**src/rtl/systolic_skew_feeder.sv**
```systemverilog
// rtl/systolic_skew_feeder.sv - skewed A/B edge sequencer for an N x N output-stationary systolic array
module systolic_skew_feeder #(
    parameter int N      = 3,
    parameter int DW     = 32,
    parameter int PE_LAT = 1,
    localparam int AW    = $clog2(N)
) (
    input  logic            CLK,
    input  logic            RST,
    input  logic            EN,
    input  logic            wr_en,
    input  logic            wr_sel,
    input  logic [AW-1:0]   wr_row,
    input  logic [AW-1:0]   wr_col,
    input  logic [DW-1:0]   wr_data,
    input  logic            b_transpose,
    input  logic            start,
    output logic [N*DW-1:0] A_out,
    output logic [N*DW-1:0] B_out,
    output logic            ARRAY_EN,
    output logic            CLR,
    output logic            busy,
    output logic            done,
    output logic            err
);
    localparam int FEED_LEN = 3 * N - 2;
    localparam int KW       = $clog2(FEED_LEN);
    localparam int DCW      = (PE_LAT > 1) ? $clog2(PE_LAT) : 1;

    typedef enum logic [2:0] {S_IDLE, S_CLEAR, S_FEED, S_DRAIN, S_DONE} state_t;

    state_t             state;
    logic [KW-1:0]      k;
    logic [KW-1:0]      k_feed;
    logic [DCW-1:0]     dcnt;
    logic               bt_q;
    logic [DW-1:0]      a_buf [N][N];
    logic [DW-1:0]      b_buf [N][N];
    logic [N*DW-1:0]    feed_a;
    logic [N*DW-1:0]    feed_b;
    int                 kk;

    // Buffers carry no reset; they are only meaningful once written.
    always_ff @(posedge CLK) begin
        if (wr_en && state == S_IDLE && int'(wr_row) < N && int'(wr_col) < N) begin
            if (wr_sel)
                b_buf[wr_row][wr_col] <= wr_data;
            else
                a_buf[wr_row][wr_col] <= wr_data;
        end
    end

    // Edge vectors for the feed step about to be presented.
    assign k_feed = (state == S_CLEAR) ? '0 : k + KW'(1);

    always_comb begin
        feed_a = '0;
        feed_b = '0;
        kk     = int'(k_feed);
        for (int i = 0; i < N; i++) begin
            if (kk >= i && kk - i < N) begin
                feed_a[i*DW +: DW] = a_buf[i][AW'(kk - i)];
                feed_b[i*DW +: DW] = bt_q ? b_buf[i][AW'(kk - i)] : b_buf[AW'(kk - i)][i];
            end
        end
    end

    always_ff @(posedge CLK) begin
        if (RST) begin
            state    <= S_IDLE;
            k        <= '0;
            dcnt     <= '0;
            bt_q     <= 1'b0;
            A_out    <= '0;
            B_out    <= '0;
            ARRAY_EN <= 1'b0;
            CLR      <= 1'b0;
            busy     <= 1'b0;
            done     <= 1'b0;
            err      <= 1'b0;
        end else begin
            if (wr_en && state != S_IDLE)
                err <= 1'b1;
            else if (start && EN && state == S_IDLE)
                err <= 1'b0;

            if (!EN) begin
                ARRAY_EN <= 1'b0;
            end else begin
                case (state)
                    S_IDLE: begin
                        ARRAY_EN <= 1'b0;
                        CLR      <= 1'b0;
                        done     <= 1'b0;
                        if (start) begin
                            state    <= S_CLEAR;
                            bt_q     <= b_transpose;
                            busy     <= 1'b1;
                            CLR      <= 1'b1;
                            ARRAY_EN <= 1'b1;
                            A_out    <= '0;
                            B_out    <= '0;
                        end
                    end
                    S_CLEAR: begin
                        state    <= S_FEED;
                        k        <= '0;
                        CLR      <= 1'b0;
                        ARRAY_EN <= 1'b1;
                        A_out    <= feed_a;
                        B_out    <= feed_b;
                    end
                    S_FEED: begin
                        ARRAY_EN <= 1'b1;
                        if (k == KW'(FEED_LEN - 1)) begin
                            state <= S_DRAIN;
                            dcnt  <= '0;
                            A_out <= '0;
                            B_out <= '0;
                        end else begin
                            k     <= k + KW'(1);
                            A_out <= feed_a;
                            B_out <= feed_b;
                        end
                    end
                    S_DRAIN: begin
                        ARRAY_EN <= 1'b1;
                        if (dcnt == DCW'(PE_LAT - 1)) begin
                            state    <= S_DONE;
                            done     <= 1'b1;
                            busy     <= 1'b0;
                            ARRAY_EN <= 1'b0;
                        end else begin
                            dcnt <= dcnt + DCW'(1);
                        end
                    end
                    S_DONE: begin
                        state <= S_IDLE;
                        done  <= 1'b0;
                    end
                    default: state <= S_IDLE;
                endcase
            end
        end
    end
endmodule

```
**config.mk**
```make
export PLATFORM = asap7
export DESIGN_NAME = systolic_skew_feeder
export DESIGN_NICKNAME = d
export VERILOG_FILES = /design/src/rtl/systolic_skew_feeder.sv
export SDC_FILE = /design/constraint.sdc
export NUM_CORES = 1
export LEC_CHECK = 0
export BUFFER_PORTS_ARGS = -buffer_cell BUFx2_ASAP7_75t_R
export CORE_MARGIN = 0.5
export CORE_UTILIZATION = 55
export CORNER = TC
export CTS_BUF_LIST = BUFx8_ASAP7_75t_R
export CTS_CLUSTER_DIAMETER = 5
export DETAILED_ROUTE_END_ITERATION = 7
export MAX_ROUTING_LAYER = M5
export PLACE_DENSITY_LB_ADDON = 0.12
export SYNTH_ARGS = -nofsm -noshare
export SYNTH_HDL_FRONTEND = slang
export SYNTH_SLANG_ARGS = --single-unit
```
**constraint.sdc**
```tcl
# times in ps, capacitances in fF
create_clock -name CLK -period 355 [get_ports CLK]
set_input_delay 71 -clock CLK [delete_from_list [all_inputs] [get_ports CLK]]
set_output_delay 71 -clock CLK [all_outputs]
set_load 1 [all_outputs]
```
==> reports/results.ini, run 1 <==
[outcome]
status=completed

[worst_setup_path]
r2r-end=B_out[53]
crit_arrival_ps=434
crit_path_end_kind=register
critical_path_class=register to register
r2r_setup_slack_ps=2
r2r-start=state[0]
crit_start=state[0]
startpoint_type=register
path_max_fanout=37
reg2reg_depth=7
required_ps=436

[synthesis]
yosys.area_share.simple_pct=18.5
synthDominantCellAreaShare_pct=44.6
synthArstFlopShare_pct=0
synth_area_leader_cell=DFFHQNx1
synth_area_um2=510
synth-seq-area-share_pct=44.6
syn_inst=3842
ys_ff_latch=780
synth_fa_ha_area_share_pct=0
synth.area.top_cells=DFFHQNx1 (45%), AO21x1 (8.2%), OA21x2 (8.0%), NAND2x1 (6.7%), NOR2x1 (5.1%)
avgSynthCellArea_um2=0.133
synth_xor_area_share_pct=0.0315
synth_cell_types=38
ys.flop_type=DFFHQNx1
yosysWarnings=3
synth.net_count=3885
synth_comb_area_leader=compound AO/OA/AOI/OAI gates
synth_compound_area_share_pct=28.7

[sta]
tightest_slew_ps=182
report.final.hold_viol_count=0
fin_worst_skew_ps=9.20
max_freq_mhz=2830
worst_slew_margin_rel_pct=43.0
period_minus_slack_ps=353
tns_ps=0
drv_slew=0
fin_crit_sh_pct=99.6
grt_setup_unrepaired=no
finalSetupViolCount=0

[power_and_ir_drop]
p_seq_share_pct=48.8
ir_worst_vdd_uv=4920
swShare_pct=27.1
power_switching_uw=2080
p_leak_uw=0.508
p_int_uw=5610
powerDensity_nw_per_um2=14000
pwr-share-clk_pct=30.4
comb_power_share_pct=20.8

[final_layout]
layout_common_cells=DFFHQNx1 (777), AO21x1 (474), OA21x2 (401)
syn_to_final_growth_pct=7.86
nets=3981
drive_above_1_share_pct=33.1
num_antenna_cells=0
post-route-util_pct=59.8
mostFrequentLayoutCell=DFFHQNx1

[detailed_routing]
m2_length_mm=4.92
drt-total-wl_mm=12.0
routed-wl-m4_mm=1.28
drt_iter0_markers=954
detail_route.wl_per_cell_um=2.79
vias_per_cell=8.16
m3_length_mm=5.63
dr_total_vias=35190
ant_nets=0
first_pass_iters=5
drc=0

[global_routing]
grt_overflow=0
grt.total_usage_pct=18.6
grt_pass1_wl_mm=17.8
grt_max_degree=89
grt_pass1_vias=30691

[worst_hold_path]
min_to=bt_q
hp-start=b_transpose
holdPathStages=2
min_path_type=input pin to register

[cts]
cts_setup_buffers=0
clkSinkCount=780
root_buffer=BUFx8
clock_latency_ps=99
cts_max_level=3
clk_path_buf_depth=3
cts_inserted_buffers=109
cts_tree=built
path_clk_slew_ps=15

[place]
hpwl_mm=7.72
port_buffers=239
gp_congestion=0.616

[die]
die_w_um=31.4
fp-row-count=112
die_h_um=31.4
core-area_um2=919
die_area_um2=989
ios=240
initial_core_util_pct=55.5

[run]
cap_violations=0

==> Yosys cell counts, drive strengths merged (34+ instances only) <==
library cell / number
AOI21: 38
NAND2: 400
OA211: 55
AO221: 78
AND3: 34
OA21: 401
DFFHQN: 780
BUF: 379
AND2: 85
OR3: 69
OA222: 34
AO32: 93
OR2: 104
INV: 296
OAI21: 66
AO21: 477
NOR2: 329
==> layout make-up <==
type | count | area (um^2)
multi-input cells | 2387 | 241
clock buffers | 127 | 22.2
clock inverters | 76 | 5.48
fillers | 4862 | 370
repair buffers | 364 | 32.9
inverters | 296 | 13.0
well taps | 281 | 8.19
flip-flops and latches | 780 | 228
==> how the worst max path moves through the flow <==
stage	to	slack, ps	cells after the start
floorplan	A_out[84]	47	9
global placement	B_out[36]	17	7
detailed placement	B_out[41]	10	6
CTS	B_out[41]	5	6
global route	b_buf[2][69]	0.2	6
finish	B_out[53]	2	7
==> registers in the layout, summed over array words and instances, names as in the netlist <==
| register | count |
|---|---|
| busy | 1 |
| bt_q | 1 |
| done | 1 |
| CLR | 1 |
| B_out | 96 |
| state | 3 |
| ARRAY_EN | 1 |
| A_out | 96 |
| a_buf | 288 |
| err | 1 |
| b_buf | 288 |
| k | 3 |
==> what timing repair did <==
item,4_1_cts,5_1_grt
hold buffers,1,0
gates resized for setup,0,1
hold endpoints to repair,1,0
endpoints found under the setup margin,0,118
==> routing by layer <==
| layer | global-route usage (%) | vias to the layer above | part of all wire, % |
|---|---|---|---|
| M7 | - | - | 0 |
| M6 | - | 0 | 0 |
| M5 | 2.17 | 0 | 1.7 |
| M4 | 3.37 | 263 | 11 |
| M3 | 27.8 | 2149 | 47 |
| M2 | 36.5 | 19519 | 41 |
| M1 | - | 13259 | - |
==> power groups by stage <==
stage / registers (uW) / logic (uW) / clock network, uW
after floorplan: 3790 / 1430 / 0
after global placement: 3830 / 1570 / 0
after detailed placement: 3830 / 1590 / 0
after CTS: 3760 / 1590 / 2340
after global routing: 3780 / 1670 / 2430
final: 3760 / 1600 / 2330
==> stage by stage <==
step | setup slack [ps] | total power, uW | cell area [um^2] | instances | hold slack, ps
floorplan | 47.0 | 5220 | 510 | 3842 | 63.4
global placement | 17.0 | 5410 | 522 | 4107 | 63.3
detailed placement | 10.4 | 5420 | 522 | 4107 | 63.6
CTS | 5.50 | 7690 | 550 | 4311 | 0.354
global route | 0.174 | 7890 | 550 | 4311 | 0.342
finish | 1.60 | 7690 | 550 | 4311 | 9.93
==> cells by family (layout without fill, tap and decap cells) <==
logic type	Yosys count	after routing
simple gates	1043	1043
xor+xnor	1	1
flops	780	780
buf+inv	675	863
compound gates	1343	1343
==> worst max-delay path, cell delays in order, from the launching register on <==
cell      delay, ps
DFFHQNx1         57
BUFx6f           33
OR2x2            36
OA211x2          52
NOR2x1           31
BUFx3            31
BUFx6f           31
AO32x1           40
Note: power is estimated with default switching activity, not from simulation.
==> run 2, diff against run 1 <==
CTS_BUF_LIST = BUFx8_ASAP7_75t_R BUFx16f_ASAP7_75t_R   (was BUFx8_ASAP7_75t_R)
==> reports/results.ini, run 2 (synthesis gave the netlist of run 1 again) <==
[detailed_routing]
ant_nets=0  ; unchanged
first_pass_iters=5  ; unchanged
vias_per_cell=8.20  ; +0.45%
detail_route.wl_per_cell_um=2.81  ; +0.55%
drc=0  ; unchanged
dr_total_vias=35290  ; +0.28%
drt-total-wl_mm=12.1  ; +0.38%
drt_iter0_markers=822  ; -14%

[worst_setup_path]
timing.critical_path.buf_inv=3  ; unchanged
cpLargestDelayFamily=compound AO/OA/AOI/OAI gates
slowest_stage=DFFHQNx1
r2r_setup_slack_ps=3  ; +2 ps
path_max_fanout=53  ; +43%
critical_path_class=register to register
slowest_delay_ps=58  ; about the same
crit_path_end_kind=register
required_ps=439  ; +3 ps
crit_chain=BUFx6f -> INVx2 -> AO21x2 -> BUFx6f -> AO21x1 -> AO21x1 -> AOI221x1
crit_arrival_ps=435  ; about the same
r2r-end=B_out[69]
startpoint_type=register
reg2reg_depth=7  ; unchanged
r2r-start=state[0]

[sta]
worst_slew_margin_rel_pct=41.6  ; -1.4 points
fin_worst_skew_ps=13.5  ; +4.27 ps
grt_setup_unrepaired=no
tns_ps=0  ; unchanged
period_minus_slack_ps=352  ; -1.88 ps
max_freq_mhz=2840  ; +0.54%
report.final.hold_viol_count=0  ; unchanged
drv_slew=0  ; unchanged
tightest_slew_ps=187  ; +4.54 ps
layout_setup_ws_ps=3.48  ; +1.88 ps
finalSetupViolCount=0  ; unchanged
fin_crit_sh_pct=99.0  ; -0.53 points

[cts]
root_buffer=BUFx8
path_clk_slew_ps=12  ; -3 ps
clk_path_buf_depth=3  ; unchanged
clock_latency_ps=110  ; +11 ps
cts_tree=built
cts_inserted_buffers=104  ; -4.6%
clkSinkCount=780  ; unchanged
cts_max_level=3  ; unchanged

[outcome]
status=completed

[global_routing]
grt.total_usage_pct=18.7  ; +0.084 points
grt_max_degree=89  ; unchanged
grt_pass1_wl_mm=17.9  ; +0.52%
grt_overflow=0  ; unchanged
grt_pass1_vias=30838  ; +0.48%

[die]
fp-row-count=112  ; unchanged
ios=240  ; unchanged
die_h_um=31.4  ; unchanged
initial_core_util_pct=55.5  ; unchanged
die_area_um2=989  ; unchanged
core-area_um2=919  ; unchanged
die_w_um=31.4  ; unchanged

[final_layout]
mostFrequentLayoutCell=DFFHQNx1
drive_above_1_share_pct=33.7  ; +0.60 points
num_antenna_cells=0  ; unchanged
layout_common_cells=DFFHQNx1 (777), AO21x1 (474), OA21x2 (401)
fin_cells=4304  ; -0.16%
nets=3979  ; -0.050%
reg.largest.list=a_buf: 288 flops, b_buf: 288 flops
syn_to_final_growth_pct=12.2

[worst_hold_path]
hp-start=wr_en
holdPathStages=4  ; +2
min_path_type=input pin to register
min_to=err

[run]
cap_violations=0  ; unchanged

[place]
port_buffers=239  ; unchanged
gp_congestion=0.616  ; unchanged
placed_cells=4107  ; unchanged
dp_slack_ps=10.4  ; unchanged
hpwl_mm=7.72  ; unchanged

[power_and_ir_drop]
powerDensity_nw_per_um2=16200  ; +16%
p_leak_uw=0.545  ; +7.1%
ir_worst_vdd_uv=5840  ; +19%

run 2: cell count changes in the layout (fill, tap and decap cells not counted), sizes merged:
cell	change
BUF	+9
INV	-29
CKINVDC	+13
run 2: worst max path at each step:
stage | to | slack [ps] | cells after the start | startpoint
6_report | B_out[69] | 3 | 7 | state[0]
5_1_grt | B_out[82] | 0.8 | 7 | state[0]
4_1_cts | B_out[55] | 2 | 6 | state[0]
3_5_place_dp | B_out[41] | 10 | 6 | state[0]
3_3_place_gp | B_out[36] | 17 | 7 | EN
2_1_floorplan | A_out[84] | 47 | 9 | k[0]
run 2: final cells by class:
type	instances	area, um^2
multi-input combinational	2387	241
inverter	296	13.0
fill	4799	347
timing repair buffer	367	33.1
clock inverter	60	9.16
sequential	780	228
clock buffer	133	40.3
tap	281	8.19
run 2: timing repair:
action / 4_1_cts / 5_1_grt
setup endpoints to repair: 0 / 152
hold buffers: 4 / 0
gates resized for setup: 0 / 3
setup buffers: 0 / 0
endpoints found under the hold margin: 7 / 0
run 2: worst reg2reg max path, stage by stage, from the launching register on:
cell and delay (ps):
DFFHQNx1 58, BUFx6f 34, INVx2 37, AO21x2 42, BUFx6f 30, AO21x1 83
AO21x1 25, AOI221x1 16
run 2: stage by stage:
stage	utilization, %	instance area (um^2)	power, uW	hold WS [ps]
final	62.2	572	9250	15.4
after global routing	62.2	572	9460	9.70
after CTS	62.2	572	9250	6.71
after detailed placement	56.8	522	5420	63.6
after global placement	56.8	522	5410	63.3
after floorplan	-	510	5220	63.4
run 2: where the power goes:
part,internal [uW],total (uW),switching (uW)
Sequential,3420,3770,349
Clock,2490,3880,1390
Combinational,927,1600,674
run 2: metal layers:
metal  GRT usage [%]  wire length (um)
M2              36.4              4910
M3              28.2              5720
M4              3.34              1240
M5              2.21               211
M6                 -                 0
M7                 -                 0
==> run 3, diff against run 2 <==
CTS_BUF_LIST = BUFx4_ASAP7_75t_R   (was BUFx8_ASAP7_75t_R BUFx16f_ASAP7_75t_R)
==> reports/results.ini, run 3 (synthesis gave the netlist of run 1 again) <==
[outcome]
status=completed

[worst_setup_path]
r2r_setup_slack_ps=7  ; +3 ps
path_max_fanout=37  ; -30%
crit_path_end_kind=register
cpLargestDelayFamily=buffers and inverters
r2r-start=state[0]
crit_arrival_ps=451  ; +16 ps
timing.critical_path.buf_inv=3  ; unchanged
critPathMostFrequentCell=BUFx6f
crit_chain=BUFx6f -> OR2x2 -> OA211x2 -> NOR2x1 -> BUFx3 -> BUFx6f -> AO32x1
reg2reg_depth=7  ; unchanged
r2r-end=B_out[22]
required_ps=458  ; +19 ps
slowest_stage=DFFHQNx1
critical_path_class=register to register
startpoint_type=register
slowest_delay_ps=59  ; about the same

[global_routing]
grt_pass1_wl_mm=17.9  ; about the same
grt.total_usage_pct=18.7  ; +0.069 points
grt_overflow=0  ; unchanged
grt_max_degree=89  ; unchanged
grt_pass1_vias=31174  ; +1.1%

[cts]
cts_inserted_buffers=143  ; +38%
path_clk_slew_ps=19  ; +7 ps
cts_max_level=4  ; +1
clkSinkCount=780  ; unchanged
cts_setup_buffers=0  ; unchanged
cts_tree=built
clock_latency_ps=120  ; +10 ps
clk_path_buf_depth=3  ; unchanged
root_buffer=BUFx4

[die]
initial_core_util_pct=55.5  ; unchanged
die_h_um=31.4  ; unchanged
fp-row-count=112  ; unchanged
die_area_um2=989  ; unchanged
core-area_um2=919  ; unchanged
die_w_um=31.4  ; unchanged
ios=240  ; unchanged

[sta]
drv_slew=0  ; unchanged
finalSetupViolCount=0  ; unchanged
tns_ps=0  ; unchanged
tightest_slew_ps=182  ; -5.17 ps
max_freq_mhz=2870  ; +0.91%
fin_crit_sh_pct=98.1  ; -0.89 points
grt_setup_unrepaired=no
layout_setup_ws_ps=6.66  ; +3.18 ps
fin_worst_skew_ps=8.72  ; -4.75 ps
period_minus_slack_ps=348  ; -3.18 ps
report.final.hold_viol_count=0  ; unchanged
worst_slew_margin_rel_pct=43.2  ; +1.6 points

[final_layout]
mostFrequentLayoutCell=DFFHQNx1
nets=4054  ; +1.9%
drive_above_1_share_pct=34.9  ; +1.3 points
layout_common_cells=DFFHQNx1 (777), AO21x1 (474), OA21x2 (401)
post-route-util_pct=59.6  ; -2.6 points
reg.largest.list=a_buf: 288 flops, b_buf: 288 flops
num_antenna_cells=0  ; unchanged
syn_to_final_growth_pct=7.42
fin_cells=4381  ; +1.8%
stdcell_area_um2=548  ; -4.2%

[power_and_ir_drop]
p_leak_uw=0.502  ; -7.8%
powerDensity_nw_per_um2=13400  ; -17%
ir_worst_vdd_uv=3990  ; -32%

[detailed_routing]
ant_nets=0  ; unchanged
drt_iter0_markers=797  ; -3.0%
dr_total_vias=35409  ; +0.34%
drt-total-wl_mm=12.1  ; about the same
detail_route.wl_per_cell_um=2.76  ; -1.8%
drc=0  ; unchanged
first_pass_iters=6  ; +1
vias_per_cell=8.08  ; -1.4%

[place]
hpwl_mm=7.72  ; unchanged
gp_congestion=0.616  ; unchanged
placed_area_um2=522  ; unchanged
port_buffers=239  ; unchanged
dp_slack_ps=10.4  ; unchanged
placed_cells=4107  ; unchanged

[run]
cap_violations=0  ; unchanged

[worst_hold_path]
holdPathStages=2  ; -2
hp-start=wr_data[11]
min_to=a_buf[2][11]
min_path_type=input pin to register

-- run 3: cell types whose count changed in the layout (fill, tap and decap cells not counted), moves of 2 or more --
cell | before | now
CKINVDCx6p67 | 7 | 0
INVx8 | 6 | 0
INVx2 | 12 | 30
CKINVDCx5p33 | 7 | 0
INVx3 | 10 | 1
BUFx8 | 16 | 0
INVx1 | 295 | 293
BUFx4 | 1 | 206
INVx6 | 7 | 0
INVx5 | 10 | 0
BUFx16f | 117 | 0
BUFx2 | 242 | 278
-- run 3: metrics by stage --
step / total power (uW) / hold WS (ps)
6_report: 7340 / 14.0
5_1_grt: 7540 / 1.36
4_1_cts: 7340 / 0.382
3_5_place_dp: 5420 / 63.6
3_3_place_gp: 5410 / 63.3
2_1_floorplan: 5220 / 63.4
-- run 3: report_power, final --
group          leakage, uW  internal, uW  switching [uW]  total [uW]
logic                0.302           932             675        1610
clock network       0.0260          1040             953        1990
registers            0.174          3400             348        3740
-- run 3: per-layer routing --
| layer | vias to the layer above | GRT usage, % | routed length (um) |
|---|---|---|---|
| M4 | 294 | 4.01 | 1280 |
| M3 | 2101 | 28.0 | 5650 |
| M6 | 0 | - | 0 |
| M7 | - | - | 0 |
| M2 | 19612 | 36.1 | 4910 |
| M1 | 13402 | - | - |
| M5 | 0 | 2.43 | 230 |
-- run 3: layout make-up --
| type | instances | area (um^2) |
|---|---|---|
| clock buffer | 205 | 20.9 |
| timing repair buffer | 403 | 35.7 |
| tap | 281 | 8.19 |
| multi-input combinational | 2387 | 241 |
| fill | 4941 | 372 |
| clock inverter | 29 | 1.71 |
| sequential | 780 | 228 |
| inverter | 296 | 13.0 |
-- run 3: worst max-delay path by stage --
stage                   from        end  slack, ps  cells past startpoint
detailed placement  state[0]  B_out[41]         10                      6
CTS                 state[0]  B_out[45]          4                      6
global placement          EN  B_out[36]         17                      7
floorplan               k[0]  A_out[84]         47                      9
finish              state[0]  B_out[22]          7                      7
global route        state[0]  B_out[53]          4                      7
-- run 3: what timing repair did --
item / 4_1_cts / 5_1_grt
gates resized for setup: 0 / 2
hold endpoints to repair: 67 / 63
endpoints found under the setup margin: 0 / 115
hold buffers: 23 / 17
